--- config.mk ---
export PLATFORM = asap7
export DESIGN_NAME = sram_uart_ctrl_flat
export DESIGN_NICKNAME = d
export VERILOG_FILES = /design/src/rtl/sram_uart_ctrl_if.sv /design/src/rtl/sram_uart_ctrl.sv /design/src/flat_wrapper.sv
export SDC_FILE = /design/constraint.sdc
export NUM_CORES = 1
export LEC_CHECK = 0
export ABC_CLOCK_PERIOD_IN_PS = 460
export BUFFER_PORTS_ARGS = -buffer_cell BUFx2_ASAP7_75t_R
export CORE_MARGIN = 1.5
export CORE_UTILIZATION = 45
export CORNER = BC
export DETAILED_ROUTE_END_ITERATION = 8
export PLACE_DENSITY = 0.78
export SETUP_SLACK_MARGIN = 50.0
export SLEW_MARGIN = 20
export SYNTH_ARGS = -nofsm -noshare
export SYNTH_HDL_FRONTEND = slang
export SYNTH_SLANG_ARGS = --single-unit
export TNS_END_PERCENT = 10
--- constraint.sdc ---
# times in ps, capacitances in fF
create_clock -name CLK -period 460 [get_ports CLK]
set_input_delay 92 -clock CLK [delete_from_list [all_inputs] [get_ports CLK]]
set_output_delay 92 -clock CLK [all_outputs]
set_load 0.5 [all_outputs]
--- src/rtl/sram_uart_ctrl_if.sv ---
// CPU-side data port and instruction-fetch port
// of the SRAM/UART controller.
interface sram_uart_ctrl_if;
  logic        d_req;
  logic        d_we;
  logic [15:0] d_addr;
  logic [15:0] d_wdata;
  logic [15:0] d_rdata;
  logic        d_ready;
  logic        d_err;
  logic [15:0] i_addr;
  logic [15:0] i_data;
  logic        i_valid;

  modport master (
    output d_req, d_we, d_addr, d_wdata, i_addr,
    input  d_rdata, d_ready, d_err, i_data, i_valid
  );

  modport slave (
    input  d_req, d_we, d_addr, d_wdata, i_addr,
    output d_rdata, d_ready, d_err, i_data, i_valid
  );
endinterface

--- src/rtl/sram_uart_ctrl.sv ---
// Shared SRAM/UART bus controller: data port to RAM1/RAM2/UART,
// fetch path on RAM2 stalled to a NOP during RAM2 data accesses.
module sram_uart_ctrl #(
  parameter int          WAIT_CYCLES = 1,
  parameter logic [15:0] SYS_TOP     = 16'h4000,
  parameter logic [15:0] UART_BASE   = 16'hBF00,
  parameter logic [15:0] NOP_WORD    = 16'h0800
) (
  input  logic        CLK,
  input  logic        RST,
  sram_uart_ctrl_if.slave bus,
  output logic [17:0] ram1_addr,
  input  logic [15:0] ram1_dq_i,
  output logic [15:0] ram1_dq_o,
  output logic        ram1_dq_oe,
  output logic        ram1_ce_n,
  output logic        ram1_oe_n,
  output logic        ram1_we_n,
  output logic [17:0] ram2_addr,
  input  logic [15:0] ram2_dq_i,
  output logic [15:0] ram2_dq_o,
  output logic        ram2_dq_oe,
  output logic        ram2_ce_n,
  output logic        ram2_oe_n,
  output logic        ram2_we_n,
  output logic        rdn,
  output logic        wrn,
  input  logic        tbre,
  input  logic        tsre,
  input  logic        data_ready
);

  typedef enum logic [2:0] {
    IDLE, SETUP, STROBE, HOLD, QUICK
  } state_t;

  typedef enum logic [1:0] {
    T_RAM1, T_RAM2, T_UART
  } tgt_t;

  state_t      state, next;
  tgt_t        tgt_q, tgt_d;
  logic [15:0] addr_q, wdata_q, rdata_q;
  logic        we_q, err_q;
  logic [3:0]  cnt;
  logic        is_uart, prot, quick, accept;
  logic        act, stb, busy2;
  logic        r1, r2, ua;

  // Address decode and fast-path classification of the request
  always_comb begin
    is_uart = bus.d_addr[15] &&
              (bus.d_addr[15:4] == UART_BASE[15:4]);
    tgt_d   = T_RAM1;
    if (!bus.d_addr[15])
      tgt_d = T_RAM2;
    else if (is_uart)
      tgt_d = T_UART;
    prot    = bus.d_we && (bus.d_addr < SYS_TOP);
    quick   = prot || (is_uart && bus.d_addr[3:0] != 4'd0);
    accept  = (state == IDLE) && bus.d_req;
  end

  // State register
  always_ff @(posedge CLK) begin
    if (RST)
      state <= IDLE;
    else
      state <= next;
  end

  // Next-state logic
  always_comb begin
    next = state;
    unique case (state)
      IDLE:    if (bus.d_req) next = quick ? QUICK : SETUP;
      SETUP:   next = STROBE;
      STROBE:  if (cnt <= 4'd1) next = HOLD;
      HOLD:    next = IDLE;
      QUICK:   next = IDLE;
      default: next = IDLE;
    endcase
  end

  // Request latch, strobe counter and read-data capture
  always_ff @(posedge CLK) begin
    if (RST) begin
      cnt     <= 4'd0;
      addr_q  <= 16'h0000;
      wdata_q <= 16'h0000;
      rdata_q <= 16'h0000;
      we_q    <= 1'b0;
      err_q   <= 1'b0;
      tgt_q   <= T_RAM1;
    end else begin
      if (accept) begin
        addr_q  <= bus.d_addr;
        wdata_q <= bus.d_wdata;
        we_q    <= bus.d_we;
        tgt_q   <= tgt_d;
        err_q   <= prot;
        if (quick && !bus.d_we)
          rdata_q <= (bus.d_addr[3:0] == 4'd1) ?
                     {14'b0, data_ready, tbre & tsre} :
                     16'h0000;
      end
      if (state == SETUP)
        cnt <= 4'(WAIT_CYCLES);
      else if (state == STROBE) begin
        cnt <= cnt - 4'd1;
        if (cnt <= 4'd1 && !we_q) begin
          unique case (tgt_q)
            T_RAM2:  rdata_q <= ram2_dq_i;
            T_UART:  rdata_q <= {8'h00, ram1_dq_i[7:0]};
            default: rdata_q <= ram1_dq_i;
          endcase
        end
      end
    end
  end

  assign act   = state inside {SETUP, STROBE, HOLD};
  assign stb   = (state == STROBE);
  assign r1    = (tgt_q == T_RAM1);
  assign r2    = (tgt_q == T_RAM2);
  assign ua    = (tgt_q == T_UART);
  assign busy2 = act && r2;

  assign ram1_addr  = {2'b00, addr_q};
  assign ram1_dq_o  = wdata_q;
  assign ram1_dq_oe = act && (r1 || ua) && we_q;
  assign ram1_ce_n  = !(act && r1);
  assign ram1_oe_n  = !(stb && r1 && !we_q);
  assign ram1_we_n  = !(stb && r1 && we_q);

  assign rdn = !(stb && ua && !we_q);
  assign wrn = !(stb && ua && we_q);

  assign ram2_addr  = {2'b00, busy2 ? addr_q : bus.i_addr};
  assign ram2_dq_o  = wdata_q;
  assign ram2_dq_oe = busy2 && we_q;
  assign ram2_ce_n  = 1'b0;
  assign ram2_oe_n  = busy2 ? !(stb && !we_q) : 1'b0;
  assign ram2_we_n  = !(busy2 && stb && we_q);

  assign bus.d_ready = (state == HOLD) || (state == QUICK);
  assign bus.d_err   = (state == QUICK) && err_q;
  assign bus.d_rdata = rdata_q;
  assign bus.i_data  = busy2 ? NOP_WORD : ram2_dq_i;
  assign bus.i_valid = !busy2;

endmodule

--- src/flat_wrapper.sv ---
// flat-port wrapper written by rule: the top's interface ports become plain ports
module sram_uart_ctrl_flat 
#(
  parameter int          WAIT_CYCLES = 1,
  parameter logic [15:0] SYS_TOP     = 16'h4000,
  parameter logic [15:0] UART_BASE   = 16'hBF00,
  parameter logic [15:0] NOP_WORD    = 16'h0800
)
  (CLK, RST, ram1_addr, ram1_dq_i, ram1_dq_o, ram1_dq_oe, ram1_ce_n, ram1_oe_n, ram1_we_n, ram2_addr, ram2_dq_i, ram2_dq_o, ram2_dq_oe, ram2_ce_n, ram2_oe_n, ram2_we_n, rdn, wrn, tbre, tsre, data_ready, bus_d_req, bus_d_we, bus_d_addr, bus_d_wdata, bus_i_addr, bus_d_rdata, bus_d_ready, bus_d_err, bus_i_data, bus_i_valid);
  sram_uart_ctrl_if bus_i ();
  input  logic CLK;
  input  logic RST;
  output logic [17:0] ram1_addr;
  input  logic [15:0] ram1_dq_i;
  output logic [15:0] ram1_dq_o;
  output logic ram1_dq_oe;
  output logic ram1_ce_n;
  output logic ram1_oe_n;
  output logic ram1_we_n;
  output logic [17:0] ram2_addr;
  input  logic [15:0] ram2_dq_i;
  output logic [15:0] ram2_dq_o;
  output logic ram2_dq_oe;
  output logic ram2_ce_n;
  output logic ram2_oe_n;
  output logic ram2_we_n;
  output logic rdn;
  output logic wrn;
  input  logic tbre;
  input  logic tsre;
  input  logic data_ready;
  input wire logic [$bits(bus_i.d_req)-1:0] bus_d_req;
  input wire logic [$bits(bus_i.d_we)-1:0] bus_d_we;
  input wire logic [$bits(bus_i.d_addr)-1:0] bus_d_addr;
  input wire logic [$bits(bus_i.d_wdata)-1:0] bus_d_wdata;
  input wire logic [$bits(bus_i.i_addr)-1:0] bus_i_addr;
  output wire logic [$bits(bus_i.d_rdata)-1:0] bus_d_rdata;
  output wire logic [$bits(bus_i.d_ready)-1:0] bus_d_ready;
  output wire logic [$bits(bus_i.d_err)-1:0] bus_d_err;
  output wire logic [$bits(bus_i.i_data)-1:0] bus_i_data;
  output wire logic [$bits(bus_i.i_valid)-1:0] bus_i_valid;
  assign bus_i.d_req = bus_d_req;
  assign bus_i.d_we = bus_d_we;
  assign bus_i.d_addr = bus_d_addr;
  assign bus_i.d_wdata = bus_d_wdata;
  assign bus_i.i_addr = bus_i_addr;
  assign bus_d_rdata = bus_i.d_rdata;
  assign bus_d_ready = bus_i.d_ready;
  assign bus_d_err = bus_i.d_err;
  assign bus_i_data = bus_i.i_data;
  assign bus_i_valid = bus_i.i_valid;
  sram_uart_ctrl #(.WAIT_CYCLES(WAIT_CYCLES), .SYS_TOP(SYS_TOP), .UART_BASE(UART_BASE), .NOP_WORD(NOP_WORD)) u_core (.CLK(CLK), .RST(RST), .bus(bus_i), .ram1_addr(ram1_addr), .ram1_dq_i(ram1_dq_i), .ram1_dq_o(ram1_dq_o), .ram1_dq_oe(ram1_dq_oe), .ram1_ce_n(ram1_ce_n), .ram1_oe_n(ram1_oe_n), .ram1_we_n(ram1_we_n), .ram2_addr(ram2_addr), .ram2_dq_i(ram2_dq_i), .ram2_dq_o(ram2_dq_o), .ram2_dq_oe(ram2_dq_oe), .ram2_ce_n(ram2_ce_n), .ram2_oe_n(ram2_oe_n), .ram2_we_n(ram2_we_n), .rdn(rdn), .wrn(wrn), .tbre(tbre), .tsre(tsre), .data_ready(data_ready));
endmodule
==> results.md, run 1 <==
- The clock root buffer is BUFx2.
- The number of cell rows is 38.
- The post-layout net count is 676.
- After synthesis, the mean cell area works out to 0.117 um^2.
- Together, buffers and inverters on the worst path number 2.
- The number of filler cells placed in the layout is 579.
- Clock-pin slew was measured on the worst setup and hold paths at 24 ps.
- The number of different library cells used by synthesis comes to 33.
- The final cycle utilization of the critical path is 0.843.
- The proportion of synthesized chip area in sequential cells is 0.342.
- The number of I/O port buffers is 194.
- The initial utilization of the core area, before any placement, comes to 0.466.
- By area, the combinational part of the netlist is dominated by simple AND/OR/NAND/NOR gates.
- The critical path start-end classification is register to output port.
- The detailed router finished its first iteration with 96 violations.
- The path class of the tightest hold or removal check is register to register.
- The worst voltage drop across the vdd grid is 3.02 mV.
- For the worst flop-to-flop path, the logic depth is 5.
- In the routed layout, each cell is associated on average with a via count of 6.46.
- The total non-filler cell area in the finished layout is 64.8 um^2.
- The reg-to-reg setup timing slack is 185 ps.
- The total CTS buffers is 9.
- From left edge to right edge, the die measures 13.6 um.
- The endpoint required time on the critical path is 368 ps.
- The first global-routing pass estimated 2070 um of wire.
- The end point of the worst hold path is u_core.bus.d_rdata[4]$_SDFF_PP0_.
- The share of total power dissipated in combinational logic is 0.359.
- The area taken by flip-flops and latches is 17.2 um^2.
- The critical path goes through INVx2, NAND2x2, OR2x4, NOR2x1, AO21x1, BUFx2.
- Measured against its own limit, the worst slew margin works out to 0.348.
- The count of nets left with antenna violations after detail routing is 0.
- For the worst-skew pair, the clock arrives at the later sink with an insertion delay of 45 ps.
- Summed over all nets, the switching power comes to 200 uW.
- After clock tree synthesis, the flow added hold-fix buffers numbering 0.
- The maximum clock skew at final layout is 2.65 ps.
- The final setup violation count is 0.
- Of the total synthesized cell area, the portion taken by AND, OR, NAND and NOR gates is 0.275.
- Routability-driven placement finished with a final weighted congestion of 0.581.
- The number of max-slew violations in the final report was 0.
- The largest single stage delay on the critical path is 64 ps.
- The count of maximum capacitance violations is 0.
- The pin slew with the least headroom to its limit is 209 ps.
- The endpoint of the lowest-slack register-to-register path is u_core.bus.d_rdata[5]$_SDFF_PP0_.
- The maximum level of the CTS H-tree is 3.
- The area growth from synthesis to final layout is 28.9%.
- Along the worst hold path, the cell count comes to 1.
- The sum of routed wire length over all layers is 1380 um.
- The die covers 184 um^2.
- TritonCTS built the clock tree.
- Of the cells placed in the final design, the portion with a size suffix greater than 1 is 0.545.
- Entering global routing, the biggest net connects 53 pins.
- Counting I/O delays and the setup requirement, the final critical path takes 388 ps.
- The flow ran to the end, and the final reports show no timing, DRC or antenna violations.
- In this run the critical register-to-register path is launched from u_core.state[2]$_SDFFE_PP0P_.
- The number of global-route vias before repair is 4143.
- The wire-length estimate of the detail-placed layout is 1090 um.
- The number of flip-flops and latches in the synthesized netlist is 59.
- Pin placement for this block handled 200 I/O pins.
- The proportion of power drawn by the clock network is 0.246.
- The vias after detailed routing is 4329.
- In the global route stage, overall resource usage came out at 0.0883.
- The highest fanout seen on the critical path is 52.
- The number of hold violations in the final report is 0.
- 0 antenna diodes ended up in the layout.
- The multi-input logic area is 26.0 um^2.
- STA classifies the critical path endpoint as an output port.
- The switching share of total power is 0.301.
- The synthesized instance count is 429.
- The die is 13.6 um tall.
- The start point of the worst hold path is u_core.bus.d_rdata[4]$_SDFF_PP0_.
- The internal portion of total power is 465 uW.
- The mapped netlist covers 50.3 um^2.
- In this run the power density over the cells is 10300 nW/um^2.
- The clock tree buffer depth is 2.
- The cell area after placement is 63.0 um^2.
- The total clock sinks is 59.
- The warning count from the yosys run is 1.
- Of the total synthesized cell area, the portion taken by full adders, half adders and majority gates is 0.
- The number of design rule violations left after detail routing is 0.
- The cell at the slowest stage of the critical path is DFFHQNx2.
- STA classifies the critical path startpoint as a register.
- The core region is 108 um^2.
- Of the total synthesized cell area, the portion taken by XOR and XNOR cells is 0.00638.
- The arrival time of data at the critical path endpoint is 296 ps.
- The leakage power summed over all cells is 0.0398 uW.
- The upper clock frequency limit is 2.58 GHz.
- The number of optimization iterations in the first detailed-route pass is 4.
- The part of the total power dissipated in sequential elements is 0.396.
- Setup repair after global routing left no endpoint under its margin.
- After routing, the total negative slack on setup checks comes to 0 ps.
- The compound-cell area share of the yosys netlist is 0.235.
- The overall overflow remaining after global route is 0.
- The average wire per standard cell is 2.06 um.
- Grouping stages by cell kind, the critical path spends the most delay in simple AND/OR/NAND/NOR gates.
[power by group through the flow]
stage          logic (uW)  registers (uW)  clock network [uW]
6_report              238             263                 163
3_3_place_gp          237             270                   0
4_1_cts               240             263                 163
2_1_floorplan         176             264                   0
3_5_place_dp          239             270                   0
5_1_grt               251             265                 170
[logic make-up (layout without fill, tap and decap cells)]
family / count (synthesis) / in the layout
XOR/XNOR: 2 / 2
AND/OR/NAND/NOR: 150 / 150
buffers and inverters: 119 / 280
flip-flops: 59 / 59
AO/OA/AOI/OAI: 98 / 98
other: 1 / 5
[synth_stat cells (all sizes together)]
cell type   n  area [um^2]
AND2       26         2.27
AND3       15         1.31
AND4       14         1.44
AO21       26         2.27
AO211       1        0.233
AO221       9         1.31
AOI21       7        0.816
AOI211     14         2.45
BUF        51         4.04
DFFHQN     59         17.2
INV        68         3.02
NAND2      24         2.27
NAND3       2        0.321
NOR2       19         1.66
NOR3        1        0.160
OA21        5        0.510
OA211      33         3.85
OA33        1        0.146
OAI21       2        0.233
OR2        35         3.06
OR3         9        0.802
OR4         3        0.306
OR5         2        0.233
TIELO       1       0.0437
XNOR2       1        0.160
XOR2        1        0.160
[sequential cells by signal, summed over array words and instances, names as in the netlist]
register            cells
u_core.addr_q          16
u_core.bus.d_rdata     16
u_core.cnt              4
u_core.err_q            1
u_core.ram1_dq_o       16
u_core.state            3
u_core.tgt_q            2
u_core.we_q             1
[routing by layer]
metal	global-route usage	routed length [um]	vias to the layer above
M1	-	-	1719
M7	0	0	-
M4	0.0716	247	93
M2	0.189	507	2169
M3	0.148	547	348
M6	0	0	0
M5	0.0317	80	0
[worst max-delay path by stage]
stage / endpoint / startpoint / cells after the start
2_1_floorplan: ram2_addr[10] / u_core.tgt_q[0]$_SDFFE_PP0P_ / 7
3_3_place_gp: ram2_addr[3] / u_core.tgt_q[0]$_SDFFE_PP0P_ / 6
3_5_place_dp: ram2_addr[9] / u_core.tgt_q[0]$_SDFFE_PP0P_ / 6
4_1_cts: ram2_addr[9] / u_core.tgt_q[0]$_SDFFE_PP0P_ / 6
5_1_grt: ram2_addr[9] / u_core.tgt_q[0]$_SDFFE_PP0P_ / 6
6_report: ram2_addr[9] / u_core.tgt_q[0]$_SDFFE_PP0P_ / 6
[what timing repair did]
| action | in CTS | in global routing |
|---|---|---|
| endpoints found under the setup margin | 32 | 14 |
| resized for setup | 1 | 1 |
| setup buffers | 0 | 0 |
[placed cells by master (no fill, tap or decap), drive strengths merged]
cell,netlist,routed
OR4,3,3
INV,68,70
OA33,1,1
TIELO,1,5
AO211,1,1
AOI211,14,14
XNOR2,1,1
NOR3,1,1
BUF,51,210
AND3,15,15
DFFHQN,59,59
AND2,26,26
NOR2,19,19
AO21,26,26
AND4,14,14
NAND3,2,2
OAI21,2,2
AO221,9,9
OR2,35,35
AOI21,7,7
OR3,9,9
OR5,2,2
OA211,33,33
NAND2,24,24
XOR2,1,1
OA21,5,5
[worst reg2reg max path, stage by stage, from the launching register on]
cell      delay (ps)
DFFHQNx1          66
AND4x2            74
NAND2x1           42
OR3x2             45
NAND2x2           29
AOI211x1          17
[area by class of cell]
cell class | instances | share of cell area
Sequential cell | 59 | 0.266
Tie cell | 5 | 0.00337
Timing Repair Buffer | 196 | 0.221
Tap cell | 76 | 0.0342
Clock buffer | 14 | 0.0256
Inverter | 68 | 0.0466
Multi-Input combinational cell | 250 | 0.401
Clock inverter | 2 | 0.00225
[per-stage QoR]
stage	std cells	setup WS, ps	power, uW	utilization	hold slack [ps]
after global placement	654	91.4	507	0.583	40.3
after detailed placement	654	80.9	510	0.583	40.5
after floorplan	433	195	441	-	39.0
after CTS	670	59.4	666	0.600	41.7
after global routing	670	61.3	686	0.600	42.9
final	670	72.0	664	0.600	41.4
(Power assumes the default switching activity.)
==> run 2, diff against run 1 <==
--- a/config.mk
+++ b/config.mk
@@ -5,10 +5,10 @@
 export SDC_FILE = /design/constraint.sdc
 export NUM_CORES = 1
 export LEC_CHECK = 0
-export ABC_CLOCK_PERIOD_IN_PS = 460
+export ABC_CLOCK_PERIOD_IN_PS = 355
 export BUFFER_PORTS_ARGS = -buffer_cell BUFx2_ASAP7_75t_R
 export CORE_MARGIN = 1.5
-export CORE_UTILIZATION = 45
+export CORE_UTILIZATION = 43
 export CORNER = BC
 export DETAILED_ROUTE_END_ITERATION = 8
 export PLACE_DENSITY = 0.78
==> constraint.sdc (replaced) <==
# times in ps, capacitances in fF
create_clock -name CLK -period 355 [get_ports CLK]
set_input_delay 71 -clock CLK [delete_from_list [all_inputs] [get_ports CLK]]
set_output_delay 71 -clock CLK [all_outputs]
set_load 0.5 [all_outputs]
==> run 2 against run 1 <==
Net effect:
- critical endpoint is now ram2_we_n
- wire length is 0.51% higher
- highest routed layer unchanged
- via count is 0.60% higher
- clock skew is 0.58 ps lower
- sequential share of layout area is 0.33 points lower
==> results.md, run 2 (synthesis gave the netlist of run 1 again) <==
- The starting density of the core is 0.442 (-0.0233).
- The later-pin clock latency in the skew report was 45 ps (about the same).
- Traced cell by cell, the critical path runs through NAND2x2, NAND2x1, OR2x4, BUFx12f, OR3x1, BUFx2.
- The number of buffer and inverter instances along the worst setup path is 2 (unchanged).
- The fraction of the core area covered by cells at the end of the flow is 0.578 (-0.0219).
- The total clock sinks came to 59 (unchanged).
- The average wire per standard cell came to 2.04 um (-0.97%).
- The total global-route track usage was 0.0858 (-0.00249).
- In this run the critical register-to-register path is launched from u_core.state[2]$_SDFFE_PP0P_.
- The number of cell rows is 39 (+2.6%).
- The detailed-routed wire length on M3 is 560 um (+2.4%).
- The diode insertion count for antenna repair is 0 (unchanged).
- The most frequent standard cell in the layout excluding fill and tap cells is BUFx2.
- The critical path is of the register to output port type.
- The worst setup path is captured at an output port.
- The start point of the worst hold path is u_core.bus.d_rdata[3]$_SDFF_PP0_.
- The total CTS buffers is 9 (unchanged).
- The cell depth of the worst hold path is 1 (unchanged).
- The number of optimization iterations in the first detailed-route pass is 4 (unchanged).
- The post-layout net count is 685 (+1.3%).
- The first-pass GRT wire length was 2130 um (+3.0%).
- The starting DRC count in detailed routing is 119 (+24%).
- The overall overflow remaining after global route was 0 (unchanged).
- The number of design rule violations left after detail routing is 0 (unchanged).
- The core area is 114 um^2 (+5.3%).
- The fraction of layout cells with a size suffix above 1 is 0.556 (+0.0110).
- The areal power density over the cells was 13000 nW/um^2 (+26%).
- The die extent in y is 13.8 um (+1.8%).
- The setup slack at placement was 63.0 ps (-17.9 ps).
- The final worst slack was 57.2 ps (-14.8 ps).
- Dividing the final minimum period by the clock period gives 0.839.
- The max-slew headroom at the worst pin is 0.483 (+0.134).
- The largest net degree at the start of global routing was 41 (-23%).
- The highest fanout seen on the critical path is 34 (-35%).
- The worst hold path belongs to the class register to register.
- The worst setup path is launched from a register.
- The number of hold violations in the final report came to 0 (unchanged).
- The number of max-slew violations in the final report was 0 (unchanged).
- On the critical path the largest part of the delay comes from simple AND/OR/NAND/NOR gates.
- The M4 wirelength from detailed routing is 229 um (-7.3%).
- On the critical path, the stage with the largest delay is an instance of DFFHQNx2.
- The upper clock frequency limit is 3.36 GHz.
- The arrival time of data at the critical path endpoint came to 227 ps (-69 ps).
- The final setup violation count was 0 (unchanged).
- The floorplan die area came to 191 um^2 (+3.6%).
- The TritonCTS clock tree is done.
- CTS placed an instance of BUFx4 at the clock tree root.
- In this run the critical register-to-register path is captured at u_core.tgt_q[1]$_SDFFE_PP0P_.
- The maximum clock skew at final layout was 2.07 ps (-0.578 ps).
- The number of filler cells placed in the layout is 612 (+5.7%).
- The number of I/O pins is 200 (unchanged).
- The HPWL reported at the end of detailed placement is 1110 um (+1.6%).
- The endpoint required time on the critical path was 284 ps (-84 ps).
- The area growth from synthesis to layout is 30.7%.
- The number of I/O port buffers is 194 (unchanged).
- The placer's final routability congestion estimate is 0.554 (-4.5%).
- The vias after detailed routing was 4355 (+0.60%).
- The average via count per standard cell is 6.40 (-0.88%).
- The path with the worst hold slack has its endpoint at u_core.bus.d_rdata[3]$_SDFF_PP0_.
- The number of global-route vias before repair is 4119 (-0.58%).
- The count of nets left with antenna violations after detail routing was 0 (unchanged).
- The worst slack on hold paths came to 40.5 ps (-0.825 ps).
- The reg-to-reg setup timing slack is 134 ps (-51 ps).
- In the layout the commonest cells are BUFx2 (196), INVx1 (65), DFFHQNx1 (56), OR2x2 (34), OA211x2 (33).
- The sum of routed wire length over all layers is 1390 um (+0.51%).
- The worst voltage drop across the vdd grid was 4.22 mV (+40%).
- The leakage power summed over all cells is 0.0410 uW (+3.0%).
- The peak per-stage delay on the critical path came to 48 ps (-17 ps).
- The maximum level of the CTS H-tree is 3 (unchanged).
- The pin slew with the least headroom to its limit is 166 ps (-43.0 ps).
- The accumulated negative setup slack is 0 ps (unchanged).
- The shortest clock period the worst path allows after layout is 298 ps.
- The clock tree buffer depth is 2 (unchanged).
- The run finished with clean final reports.
- The width of the die came to 13.8 um (+1.8%).
- The detailed-routing wirelength on M2 is 517 um (+2.0%).
- The clock transition at the registers of the reported paths is 15 ps (-9 ps).
- Setup repair after global routing could not meet its margin everywhere.
- The number of cells traversed by the worst register-to-register path is 4 (-1).
- The count of maximum capacitance violations is 0 (unchanged).
run 2: cell types whose count changed in the layout (fill, tap and decap cells not counted), moves of 2 or more:
cell	before	now
BUFx3	2	10
BUFx12	4	1
BUFx4f	0	2
BUFx4	0	9
DFFHQNx2	1	3
BUFx2	204	196
DFFHQNx1	58	56
run 2: final cells by class:
cell class                 count  area (um^2)  area share
multi-input combinational    250         26.1       0.397
tap                           78         2.27      0.0346
clock inverter                 1       0.0729     0.00111
clock buffer                  14         1.53      0.0233
tie                            5        0.219     0.00333
timing repair buffer         205         15.3       0.232
inverter                      68         3.03      0.0461
sequential                    59         17.2       0.262
run 2: through the flow:
stage               area (um^2)  power, uW  instances
global route               65.7        881        680
global placement           63.4        657        660
finish                     65.7        852        680
CTS                        65.6        855        678
floorplan                  50.5        571        433
detailed placement         63.4        661        660
run 2: power by group:
part	internal, uW	total (uW)	switching, uW
logic	182	321	139
clock network	101	193	91.6
registers	312	338	25.9
run 2: worst max-delay path by stage:
| stage | from | to | slack (ps) | depth (start not counted) |
|---|---|---|---|---|
| 2_1_floorplan | u_core.tgt_q[0]$_SDFFE_PP0P_ | ram2_addr[10] | 111 | 7 |
| 6_report | u_core.state[0]$_SDFFE_PP0P_ | ram2_we_n | 57 | 6 |
| 3_5_place_dp | u_core.tgt_q[0]$_SDFFE_PP0P_ | ram2_addr[8] | 63 | 7 |
| 3_3_place_gp | u_core.tgt_q[0]$_SDFFE_PP0P_ | ram2_addr[15] | 67 | 7 |
| 4_1_cts | u_core.tgt_q[0]$_SDFFE_PP0P_ | ram2_addr[8] | 54 | 7 |
| 5_1_grt | u_core.state[0]$_SDFFE_PP0P_ | ram2_we_n | 50 | 6 |
run 2: repair_timing:
action,in CTS,in global routing
setup buffers,3,2
pin swaps,1,0
hold buffers,0,0
setup endpoints to repair,36,8
resized for setup,8,0
run 2: layer usage:
| metal | vias up | share of wire | track usage |
|---|---|---|---|
| M1 | 1736 | - | - |
| M2 | 2166 | 0.37 | 0.187 |
| M3 | 356 | 0.40 | 0.144 |
| M4 | 97 | 0.16 | 0.0625 |
| M5 | 0 | 0.060 | 0.0335 |
| M6 | 0 | 0 | 0 |
| M7 | - | 0 | 0 |
==> run 3, diff against run 2 <==
--- a/config.mk
+++ b/config.mk
@@ -5,10 +5,10 @@
 export SDC_FILE = /design/constraint.sdc
 export NUM_CORES = 1
 export LEC_CHECK = 0
-export ABC_CLOCK_PERIOD_IN_PS = 355
+export ABC_CLOCK_PERIOD_IN_PS = 280
 export BUFFER_PORTS_ARGS = -buffer_cell BUFx2_ASAP7_75t_R
 export CORE_MARGIN = 1.5
-export CORE_UTILIZATION = 43
+export CORE_UTILIZATION = 45
 export CORNER = BC
 export DETAILED_ROUTE_END_ITERATION = 8
 export PLACE_DENSITY = 0.78
==> constraint.sdc (replaced) <==
# times in ps, capacitances in fF
create_clock -name CLK -period 280 [get_ports CLK]
set_input_delay 56 -clock CLK [delete_from_list [all_inputs] [get_ports CLK]]
set_output_delay 56 -clock CLK [all_outputs]
set_load 0.5 [all_outputs]
==> run 3 against run 2 <==
Net effect:
- via count is 0.34% higher
- cell count grew 1.3%
- die area shrank 3.5%
- clock power grew 7%
- worst setup slack got worse by 25 ps
- sequential power rose by 26%
- combinational power rose by 33%
- first-iteration DRC count is 29% lower
==> results.md, run 3 (synthesis gave the netlist of run 1 again) <==
- The run finished with clean final reports.
- The width of the die came to 13.6 um (-1.8%).
- The highest fanout seen on the critical path is 9 (-74%).
- The endpoint required time on the critical path is 224 ps (-60 ps).
- The fraction of the core area covered by cells at the end of the flow is 0.620 (+0.0416).
- The detailed-routed wire length on M3 is 576 um (+2.9%).
- The total CTS buffers is 9 (unchanged).
- The multi-input logic area is 26.3 um^2 (+0.67%).
- The end point of the worst hold path is u_core.bus.d_rdata[7]$_SDFF_PP0_.
- Counting I/O delays and the setup requirement, the final critical path takes 248 ps.
- The average wire per standard cell is 2.05 um (+0.33%).
- The number of I/O port buffers is 194 (unchanged).
- The root buffer cell chosen for the clock tree is BUFx2.
- The number of optimization iterations in the first detailed-route pass came to 4 (unchanged).
- The number of I/O pins came to 200 (unchanged).
- The number of design rule violations left after detail routing is 0 (unchanged).
- The accumulated negative setup slack is 0 ps (unchanged).
- The power dissipated by switching net loads came to 329 uW (+28%).
- The max-slew headroom at the worst pin is 0.737 (+0.254).
- The post-layout net count was 697 (+1.8%).
- The critical path start-end classification is register to output port.
- The clock transition at the registers of the reported paths is 22 ps (+7 ps).
- STA classifies the critical path endpoint as an output port.
- The number of cell rows was 38 (-2.6%).
- The internal portion of total power is 732 uW (+23%).
- The fraction of layout cells with a size suffix above 1 came to 0.564 (+0.00796).
- The diode insertion count for antenna repair is 0 (unchanged).
- The core area is 108 um^2 (-5.0%).
- The peak per-stage delay on the critical path is 46 ps (-2 ps).
- The placer's final routability congestion estimate came to 0.588 (+6.0%).
- The total global-route track usage came to 0.0928 (+0.00697).
- The count of maximum capacitance violations is 0 (unchanged).
- The proportion of power drawn by the clock network is 0.195 (-0.031).
- The number of hold violations in the final report is 0 (unchanged).
- The startpoint identified for the worst hold timing path is ram1_dq_i[7].
- The cell at the slowest stage of the critical path is DFFHQNx1.
- The detailed-routing wirelength on M2 is 506 um (-2.1%).
- The number of placed instances, taps included is 666 (+0.91%).
- The startpoint identified for the worst register-to-register timing path is u_core.state[1]$_SDFFE_PP0P_.
- The areal power density over the cells came to 15900 nW/um^2 (+22%).
- The starting density of the core is 0.466 (+0.0233).
- The signal on the critical path passes through NAND2x2, NAND2x1, OR2x6, BUFx12f, NOR2x1, AO21x1, BUFx2.
- The overall overflow remaining after global route is 0 (unchanged).
- The first-pass GRT wire length came to 2190 um (+2.4%).
- The critical path starts at u_core.state[1]$_SDFFE_PP0P_.
- The total clock sinks is 59 (unchanged).
- The vias after detailed routing is 4370 (+0.34%).
- The highest metal layer with signal wires is M5.
- The number of global-route vias before repair is 4341 (+5.4%).
- The HPWL reported at the end of detailed placement was 1130 um (+1.8%).
- Leaving out fill and tap cells, the most frequent cell in the layout is BUFx2.
- The switching share of total power is 0.310 (+0.00846).
- The upper clock frequency limit is 4.03 GHz.
- The die extent in y is 13.6 um (-1.8%).
- The starting DRC count in detailed routing is 84 (-29%).
- The kind of start point of the critical path is a register.
- The number of max-slew violations in the final report was 0 (unchanged).
- The number of standard cells in the layout, taps in and fillers out is 689 (+1.3%).
- The largest net degree at the start of global routing is 41 (unchanged).
- The floorplan die area was 184 um^2 (-3.5%).
- The TritonCTS clock tree is done.
- The path type of the worst min-delay path is input port to register.
- The pin slew with the least headroom to its limit came to 84.2 ps (-81.3 ps).
- From synthesis to final layout, the design area changed by 33.1%.
- The worst voltage drop across the vdd grid is 5.24 mV (+24%).
- The leakage power summed over all cells is 0.0430 uW (+4.9%).
- The arrival time of data at the critical path endpoint was 192 ps (-35 ps).
- In the layout the commonest cells are BUFx2 (203), INVx1 (63), DFFHQNx1 (59), OR2x2 (34), OA211x2 (33).
- The reg-to-reg setup timing slack is 59 ps (-75 ps).
- In this run the critical register-to-register path is captured at u_core.bus.d_rdata[10]$_SDFF_PP0_.
- In the finished design, the share of the clock period the worst path needs comes to 0.886.
- The number of cells traversed by the worst register-to-register path is 6 (+2).
- The cell depth of the worst hold path is 3 (+2).
- The maximum clock skew at final layout is 3.20 ps (+1.14 ps).
- The maximum level of the CTS H-tree is 3 (unchanged).
- The count of nets left with antenna violations after detail routing was 0 (unchanged).
- The power share of the combinational group is 0.403 (+0.026).
- The M4 wirelength from detailed routing is 239 um (+4.4%).
- The number of filler cells placed in the layout came to 590 (-3.6%).
- The sum of routed wire length over all layers is 1410 um (+1.7%).
- The clock tree buffer depth is 2 (unchanged).
- The final setup violation count is 0 (unchanged).
- The average via count per standard cell is 6.34 (-0.97%).
- The part of the total power dissipated in sequential elements is 0.401 (+0.004).
- The later-pin clock latency in the skew report was 44 ps (about the same).
- The area taken by flip-flops and latches was 17.2 um^2 (-0.25%).
- Setup repair after global routing could not meet its margin everywhere.
run 3: worst max-delay path, delay by kind of cell (launching register included):
| family | cells | cell delay [ps] |
|---|---|---|
| flip-flops | 1 | 46 |
| AO/OA/AOI/OAI | 1 | 12 |
| buffers and inverters | 2 | 30 |
| AND/OR/NAND/NOR | 4 | 55 |
run 3: stage by stage:
step           setup slack, ps  instance area, um^2  total power (uW)  hold WS (ps)
2_1_floorplan             51.0                 50.5               724          39.0
3_3_place_gp              46.8                 64.2               842          40.4
4_1_cts                   30.9                 66.9              1070          24.6
6_report                  31.9                 67.0              1060          26.3
5_1_grt                   22.7                 67.0              1100          24.3
3_5_place_dp              45.5                 64.2               847          40.6
run 3: power by group through the flow:
stage / sequential [uW] / combinational [uW] / clock, uW
after floorplan: 434 / 290 / 0
after global placement: 437 / 405 / 0
after detailed placement: 437 / 409 / 0
after CTS: 426 / 429 / 210
after global routing: 428 / 451 / 220
final: 426 / 428 / 207
run 3: area by class of cell:
type / count / area share
Tie cell: 5 / 0.00327
Multi-Input combinational cell: 250 / 0.392
Sequential cell: 59 / 0.257
Clock buffer: 13 / 0.0185
Tap cell: 76 / 0.0331
Clock inverter: 1 / 0.00109
Inverter: 68 / 0.0457
Timing Repair Buffer: 217 / 0.249
run 3: what timing repair did:
action | CTS | global route
gates cloned | 2 | 0
setup endpoints to repair | 40 | 42
endpoints found under the hold margin | 0 | 0
hold buffers | 0 | 0
resized for setup | 12 | 0
pin swaps | 4 | 0
setup buffers | 6 | 1
run 3: metal layers:
layer,GRT usage,vias to the layer above
M1,-,1759
M2,0.190,2175
M3,0.163,345
M4,0.0698,91
M5,0.0378,0
M6,0,0
M7,0,-
run 3: worst max-delay path by stage:
stage,slack (ps),depth (start not counted),end
after floorplan,51,7,ram2_addr[10]
after global placement,47,7,ram2_addr[15]
after detailed placement,45,7,ram2_addr[15]
after CTS,31,6,ram2_we_n
after global routing,23,7,ram2_addr[5]
final,32,7,ram2_addr[12]
